==> src/rtl/keypad_pkg.sv <==
// keypad_pkg: shared types and constants for the 4x4 matrix keypad scanner.
//   NUM_ROWS / NUM_COLS : keypad geometry
//   CODE_W              : width of a key code (row*4 + col)
//   frame_result_e      : classification of one full scan frame
//   db_state_e          : debounce FSM states
//   count_low()         : number of active-low (closed) bits in a row sample
package keypad_pkg;

  localparam int NUM_ROWS = 4;
  localparam int NUM_COLS = 4;
  localparam int CODE_W   = 4;

  typedef enum logic [1:0] {
    FR_NONE,
    FR_SINGLE,
    FR_MULTI
  } frame_result_e;

  typedef enum logic [1:0] {
    DB_IDLE,
    DB_CAND,
    DB_PRESSED,
    DB_REL
  } db_state_e;

  function automatic logic [2:0] count_low(input logic [NUM_ROWS-1:0] rows);
    logic [2:0] n;
    n = '0;
    for (int r = 0; r < NUM_ROWS; r++) begin
      n = n + {2'b00, ~rows[r]};
    end
    return n;
  endfunction

endpackage

==> src/rtl/keypad_debounce.sv <==
// keypad_debounce: frame-level debounce FSM for the keypad scanner.
// Evaluated only on frame-closing edges (frame_done=1).
//   clk, rst    : clock, synchronous active-high reset
//   frame_done  : 1 on the edge that closes a scan frame
//   frame_res   : NONE / SINGLE / MULTI result of the closing frame
//   frame_code  : key code when frame_res is SINGLE
//   confirm     : combinational pulse on the closing edge that confirms a press
//   code        : key code being confirmed (valid with confirm)
//   held        : debounced key currently down
module keypad_debounce
  import keypad_pkg::*;
#(
  parameter int DEBOUNCE_FRAMES = 3
) (
  input  logic              clk,
  input  logic              rst,
  input  logic              frame_done,
  input  frame_result_e     frame_res,
  input  logic [CODE_W-1:0] frame_code,
  output logic              confirm,
  output logic [CODE_W-1:0] code,
  output logic              held
);

  localparam int CNT_W = $clog2(DEBOUNCE_FRAMES + 1);
  localparam logic [CNT_W-1:0] DB_TARGET = CNT_W'(DEBOUNCE_FRAMES);

  db_state_e         state, state_next;
  logic [CODE_W-1:0] cand, cand_next;
  logic [CNT_W-1:0]  cnt, cnt_next, cnt_inc;

  always_ff @(posedge clk) begin
    if (rst) begin
      state <= DB_IDLE;
      cand  <= '0;
      cnt   <= '0;
    end else begin
      state <= state_next;
      cand  <= cand_next;
      cnt   <= cnt_next;
    end
  end

  // Saturating so the counter can never wrap back below the target.
  assign cnt_inc = (cnt == DB_TARGET) ? cnt : cnt + CNT_W'(1);

  always_comb begin
    state_next = state;
    cand_next  = cand;
    cnt_next   = cnt;
    confirm    = 1'b0;
    if (frame_done) begin
      case (state)
        DB_IDLE: begin
          if (frame_res == FR_SINGLE) begin
            cand_next = frame_code;
            if (DEBOUNCE_FRAMES == 1) begin
              state_next = DB_PRESSED;
              confirm    = 1'b1;
              cnt_next   = '0;
            end else begin
              state_next = DB_CAND;
              cnt_next   = CNT_W'(1);
            end
          end
        end
        DB_CAND: begin
          if (frame_res == FR_SINGLE && frame_code == cand) begin
            cnt_next = cnt_inc;
            if (cnt_inc == DB_TARGET) begin
              state_next = DB_PRESSED;
              confirm    = 1'b1;
              cnt_next   = '0;
            end
          end else if (frame_res == FR_SINGLE) begin
            cand_next = frame_code;
            cnt_next  = CNT_W'(1);
          end else begin
            state_next = DB_IDLE;
            cnt_next   = '0;
          end
        end
        DB_PRESSED: begin
          // Ghosting or a second key never counts as a release.
          if (frame_res == FR_NONE) begin
            if (DEBOUNCE_FRAMES == 1) begin
              state_next = DB_IDLE;
              cnt_next   = '0;
            end else begin
              state_next = DB_REL;
              cnt_next   = CNT_W'(1);
            end
          end
        end
        DB_REL: begin
          if (frame_res == FR_NONE) begin
            cnt_next = cnt_inc;
            if (cnt_inc == DB_TARGET) begin
              state_next = DB_IDLE;
              cnt_next   = '0;
            end
          end else begin
            state_next = DB_PRESSED;
            cnt_next   = '0;
          end
        end
        default: begin
          state_next = DB_IDLE;
          cnt_next   = '0;
        end
      endcase
    end
  end

  // Code is only meaningful alongside confirm; it carries the candidate being accepted.
  assign code = cand_next;
  assign held = (state == DB_PRESSED) || (state == DB_REL);

endmodule

==> src/rtl/keypad_scan_ctrl.sv <==
// keypad_scan_ctrl: 4x4 matrix keypad scan controller.
// Drives one column low per slot, samples rows at the end of each slot,
// classifies each 4-slot frame, debounces at frame level and presents one
// key code per press over a valid/ack handshake.
//   clk, rst    : clock, synchronous active-high reset
//   key_in      : row inputs, active-low, bit r = row r
//   key_out     : column drive, active-low, exactly one bit low
//   key_code    : confirmed key, row*4 + col
//   key_valid   : key_code holds an unacknowledged press
//   key_ack     : consumer accepts key_code (only while key_valid=1)
//   key_held    : debounced key currently down
//   key_overrun : one-cycle pulse when a confirmed press was dropped
module keypad_scan_ctrl
  import keypad_pkg::*;
#(
  parameter int SLOT_CYCLES     = 100000,
  parameter int DEBOUNCE_FRAMES = 3
) (
  input  logic              clk,
  input  logic              rst,
  input  logic [NUM_ROWS-1:0] key_in,
  output logic [NUM_COLS-1:0] key_out,
  output logic [CODE_W-1:0] key_code,
  output logic              key_valid,
  input  logic              key_ack,
  output logic              key_held,
  output logic              key_overrun
);

  localparam int SLOT_W = $clog2(SLOT_CYCLES);
  localparam logic [SLOT_W-1:0] SLOT_LAST = SLOT_W'(SLOT_CYCLES - 1);

  logic [SLOT_W-1:0] slot_cnt;
  logic [1:0]        col, col_next;
  logic              slot_end, frame_done;

  logic [2:0]        samp_hits, acc_hits, tot_hits;
  logic [3:0]        hit_sum;
  logic [1:0]        samp_row;
  logic [CODE_W-1:0] acc_code, frame_code;
  frame_result_e     frame_res;

  logic              db_confirm;
  logic [CODE_W-1:0] db_code;

  assign slot_end   = (slot_cnt == SLOT_LAST);
  assign frame_done = slot_end && (col == 2'(NUM_COLS - 1));
  assign col_next   = col + 2'd1;

  // NOTE: every signal written in always_comb gets a default first, so no
  // path leaves it unassigned and no latch is inferred.
  always_comb begin
    samp_row = '0;
    // Ascending scan: the highest closed row index is the one kept.
    for (int r = 0; r < NUM_ROWS; r++) begin
      if (!key_in[r]) samp_row = 2'(r);
    end
  end

  assign samp_hits = count_low(key_in);
  assign hit_sum   = {1'b0, acc_hits} + {1'b0, samp_hits};
  // Saturate: a wrap to 0 would turn a crowded frame into NONE.
  assign tot_hits  = hit_sum[3] ? 3'd7 : hit_sum[2:0];
  assign frame_code = (samp_hits != 3'd0) ? {samp_row, col} : acc_code;

  always_comb begin
    frame_res = FR_MULTI;
    if (tot_hits == 3'd0)      frame_res = FR_NONE;
    else if (tot_hits == 3'd1) frame_res = FR_SINGLE;
  end

  // NOTE: sequential state uses non-blocking assignments so every register
  // samples pre-edge values regardless of statement order.
  always_ff @(posedge clk) begin
    if (rst) begin
      slot_cnt <= '0;
      col      <= '0;
      key_out  <= 4'b1110;
      acc_hits <= '0;
      acc_code <= '0;
    end else if (slot_end) begin
      slot_cnt <= '0;
      col      <= col_next;
      key_out  <= ~(4'b0001 << col_next);
      if (frame_done) begin
        acc_hits <= '0;
        acc_code <= '0;
      end else begin
        acc_hits <= tot_hits;
        acc_code <= frame_code;
      end
    end else begin
      slot_cnt <= slot_cnt + SLOT_W'(1);
    end
  end

  keypad_debounce #(
    .DEBOUNCE_FRAMES(DEBOUNCE_FRAMES)
  ) u_debounce (
    .clk        (clk),
    .rst        (rst),
    .frame_done (frame_done),
    .frame_res  (frame_res),
    .frame_code (frame_code),
    .confirm    (db_confirm),
    .code       (db_code),
    .held       (key_held)
  );

  always_ff @(posedge clk) begin
    if (rst) begin
      key_code    <= '0;
      key_valid   <= 1'b0;
      key_overrun <= 1'b0;
    end else begin
      key_overrun <= 1'b0;
      if (db_confirm) begin
        if (!key_valid) begin
          key_code  <= db_code;
          key_valid <= 1'b1;
        end else if (key_ack) begin
          // Ack and a fresh press on the same edge: hand over the new code.
          key_code <= db_code;
        end else begin
          key_overrun <= 1'b1;
        end
      end else if (key_valid && key_ack) begin
        key_valid <= 1'b0;
      end
    end
  end

endmodule

==> config.mk <==
export PLATFORM = ihp-sg13g2
export DESIGN_NAME = keypad_scan_ctrl
export DESIGN_NICKNAME = d
export VERILOG_FILES = /design/src/rtl/keypad_pkg.sv /design/src/rtl/keypad_debounce.sv /design/src/rtl/keypad_scan_ctrl.sv
export SDC_FILE = /design/constraint.sdc
export NUM_CORES = 1
export LEC_CHECK = 0
export BUFFER_PORTS_ARGS = -buffer_cell sg13g2_buf_2
export CAP_MARGIN = 30
export CORE_UTILIZATION = 54
export CTS_CLUSTER_DIAMETER = 50
export CTS_CLUSTER_SIZE = 8
export DETAILED_ROUTE_END_ITERATION = 8
export GPL_TIMING_DRIVEN = 0
export PLACE_DENSITY_LB_ADDON = 0.1
export SLEW_MARGIN = 20
export SYNTH_ARGS = -nofsm -noshare
export SYNTH_HDL_FRONTEND = slang
export SYNTH_SLANG_ARGS = --single-unit
==> constraint.sdc <==
create_clock -name clk -period 1.7 [get_ports clk]
set_input_delay 0.34 -clock clk [delete_from_list [all_inputs] [get_ports clk]]
set_output_delay 0.34 -clock clk [all_outputs]
set_load 0.02 [all_outputs]
==> metrics.md <==
| Metric | Value |
|---|---|
| Final-report max-slew violation count | `0` |
| Detailed-route DRC error count | `0` |
| Startpoint types | `primary input` |
| Antenna Diode Count | `0` |
| Hold/Removal Path Class | `flip-flop to flip-flop` |
| Hold Path Sink | `slot_cnt[0]` |
| Post-Synthesis Cell Area | `~0.0047 mm2` |
| N_taps | `0` |
| Worst r2r src | `slot_cnt[2]` |
| Final hold vios | `0` |
| Fillers | `approximately 440` |
| Critical Path Fanout Max | `8` |
| Vias in the first global route | `around 2300` |
| CP Launch Point | `key_in[0]` |
| Pwr Density | `~340 mW/mm2` |
| Area of the multi-input gates | `approximately 0.0024 mm2` |
| Initial antenna violation count | `0` |
| Fmax | `604 MHz` |
| Placed Cells incl. Taps | `approximately 380` |
| Area grow syn2layout | `21.1%` |
| Req. time, crit path | `about 1800 ps` |
| Post-synthesis area per instance | `15.4 um2` |
| Crit path time final | `around 1700 ps` |
| Clk_skew | `around 3.6 ps` |
| CTS Hold Bufs | `0` |
| Via Count | `around 2300` |
| Root Driver | `buf_4` |
| Slew headroom | `86.2%` |
| # IOs | `18` |
| Clock sink total | `between 40 and 50` |
| Routed vias/inst | `5.57` |
| Pin count of the biggest net entering global routing | `9` |
| Lkg Pwr | `slightly below 200 nW` |
| WL Metal3 | `approximately 3200 um` |
| Placed cell areas | `0.00527 mm2` |
| Top cell type by total area after synthesis | `dfrbpq_1` |
| # setup viols final | `0` |
| Max-fanout violation count | `0` |
| Starting Density | `between 50% and 60%` |
| CTS HTree Levels | `3` |
| Flop-to-flop setup slack | `approximately 90 ps` |
| Synth cell types | `36` |
| WP data arrival | `about 1800 ps` |
| Drt pass-1 iters | `4` |
| Peak supply drop | `roughly 2400 uV` |
| Post-synthesis sequential element count | `44` |
| Final instance area | `between 0.005 and 0.006 mm2` |
| Share of layout cells above drive strength 1 | `between 15 and 20%` |
| Row count | `24` |
| CP Class | `primary input to flip-flop` |
| ANT nets after route | `0` |
| Hold wc startpoint | `slot_cnt[0]` |
| Finished Layout Cells | `just over 400` |
| Ranking of synthesized cells by area | `dfrbpq_1 (45%), nand2_1 (6.1%), nor2_1 (5.8%), o21ai_1 (4.8%), xnor2_1 (4.6%)` |
| Max_cap viols | `0` |
| Final WL | `a little over 8000 um` |
| Area of the core | `around 0.0084 mm2` |
| Routed wl Metal4 | `a little over 400 um` |
| Clock slew at reported path FFs | `50 ps` |
| Total CTS buffers | `9` |
| First-pass GRT wire length | `around 13000 um` |
| Remaining Overflow, GRT | `0` |
| Final Cycle Share | `between 90% and 100%` |
| Die ar. | `0.0166 mm2` |
| CTS tree | `done` |
| Status | `complete, no violations` |
| Avg WL per Cell | `between 15 and 20 um` |
| Reg area | `between 0.002 and 0.0025 mm2` |
| CTS Buffer Depth | `2` |
| Yosys warns | `1` |
| CP Capture Type | `flip-flop` |
| Initial DRC Count | `between 200 and 250` |
| R2R Path End | `key_code[3]` |
| Most common flop cell mapped by yosys | `dfrbpq_1` |
| RD Place Congestion | `between 0.4 and 0.5` |
| Hold path cells | `1` |
| Worst-margin pin slew | `roughly 350 ps` |
| DP Wirelength | `just under 6000 um` |
| Reg2reg path depth | `10` |
| GRT Total Usage | `under 10%` |
| Clock latency at the later pin of the worst-skew pair | `between 200 and 250 ps` |
| Unrepaired setup endpoints after global routing | `true` |
| Seq/Total Area, Yosys | `a little under half` |
| Chip Height | `between 100 and 150 um` |
| Area fraction of the dominant cell type after synthesis | `45.5%` |
| DRT Metal2 WL | `about 4400 um` |
| Die Span X | `approximately 130 um` |
| Input/output buffers | `15` |
| Post-Syn Instances | `307` |
| Nets | `between 400 and 500` |
[power breakdown]
part / switching [mW] / internal [mW] / total (mW)
combinational: 0.0738 / 0.0475 / 0.121
clock: 0.224 / 0.202 / 0.426
sequential: 0.00373 / 1.39 / 1.40
total: 0.301 / 1.64 / 1.94
[through the flow]
| step | setup WS (ps) | setup TNS [ps] | utilization [%] | hold WS (ps) | total power, mW |
|---|---|---|---|---|---|
| after floorplan | 77.6 | 0 | - | 263 | 1.49 |
| after global placement | -207 | -1170 | 61.4 | 274 | 1.51 |
| after detailed placement | -358 | -3500 | 62.4 | 282 | 1.51 |
| after CTS | 12.4 | 0 | 65.6 | 295 | 1.94 |
| after global routing | -42.7 | -228 | 68.0 | 301 | 2.01 |
| final | 44.0 | 0 | 68.0 | 285 | 1.94 |
[Yosys cell counts (3+ instances only)]
cell type / instances
nor4_1: 3
nand2_1: 40
o21ai_1: 25
a22oi_1: 7
and4_1: 5
nor2_1: 38
dfrbpq_1: 44
or2_1: 4
a221oi_1: 6
nand3_1: 14
or3_1: 3
nand4_1: 4
nor2b_1: 5
nand3b_1: 4
xor2_1: 11
nor3_1: 5
mux2_1: 7
a21oi_2: 3
buf_2: 4
buf_1: 7
inv_1: 16
and2_1: 8
nand2b_1: 6
a21oi_1: 10
xnor2_1: 15
[cells in the final DEF (no fill, tap or decap), types with 2 or more instances in the layout]
master    Yosys  routed
tiehi         1      44
dfrbpq_1     44      40
nand2_1      40      38
nor2_1       38      36
buf_1         7      30
buf_2         4      28
o21ai_1      25      25
inv_1        16      19
xnor2_1      15      15
nand3_1      14      14
buf_4         2      12
xor2_1       11      11
a21oi_1      10      10
and2_1        8       7
a22oi_1       7       7
mux2_1        7       7
buf_8         2       6
nand2b_1      6       6
a221oi_1      6       6
and4_1        5       5
nor3_1        5       5
or2_1         4       4
nor2b_1       5       4
nand3b_1      4       4
nand4_1       4       4
dfrbpq_2      0       4
nor2_2        1       3
or3_1         3       3
a21oi_2       3       3
and2_2        1       2
nor4_1        3       2
nor4_2        1       2
nand2_2       0       2
[repair_timing]
action                                  CTS  global route
pin swaps                                 8            15
endpoints found under the setup margin   19            16
setup buffers                            14            12
gates resized for setup                   6            25
[state kept, by name (all words and copies together) (netlist names)]
| signal | flops |
|---|---|
| acc_code | 4 |
| slot_cnt | 17 |
| acc_hits | 3 |
| u_debounce.state | 2 |
| key_overrun | 1 |
| col | 2 |
| key_out | 4 |
| key_valid | 1 |
| key_code | 4 |
| u_debounce.cand | 4 |
| u_debounce.cnt | 2 |
[routing by layer]
metal | track usage [%] | part of all wire [%]
Metal2 | 18.7 | 55
Metal3 | 10.3 | 40
Metal4 | 0 | 5.1
Metal5 | 0 | 0
[how the worst max path moves through the flow]
stage	end	slack, ps
floorplan	key_code[3]	80
global placement	key_code[3]	-210
detailed placement	key_code[3]	-360
CTS	key_code[1]	10
global route	key_code[1]	-40
finish	key_code[2]	40
[worst max-delay path, stage by stage]
cell and delay, ps:
buf_8 60, buf_8 70, buf_8 80, xor2_1 120
nand3_1 70, o21ai_1 80, a221oi_1 340, nor4_2 120
buf_2 120, buf_1 80, mux2_1 150, nand2_2 50
a21oi_2 60
[cells by family (layout without fill, tap and decap cells)]
| group | after synthesis | after routing | share of synthesized area (%) |
|---|---|---|---|
| AOI/OAI and AO/OA | 52 | 52 | 11.3 |
| xor gates and xnor gates | 26 | 26 | 7.96 |
| buffers and inverters | 31 | 96 | 5.28 |
| DFF | 44 | 44 | 45.5 |
| muxes | 7 | 7 | 2.68 |
| other | 1 | 44 | 0.153 |
| and+or+nand+nor | 146 | 146 | 27.1 |
[layout make-up]
type / count / area share (%)
Multi-Input combinational cell: 231 / 41.1
Sequential cell: 44 / 37.7
Timing Repair Buffer: 53 / 8.53
Tie cell: 44 / 5.56
Buffer: 14 / 2.91
Clock buffer: 9 / 2.28
Inverter: 16 / 1.61
Clock inverter: 4 / 0.379
No activity file was read; power rests on OpenSTA's default activity.
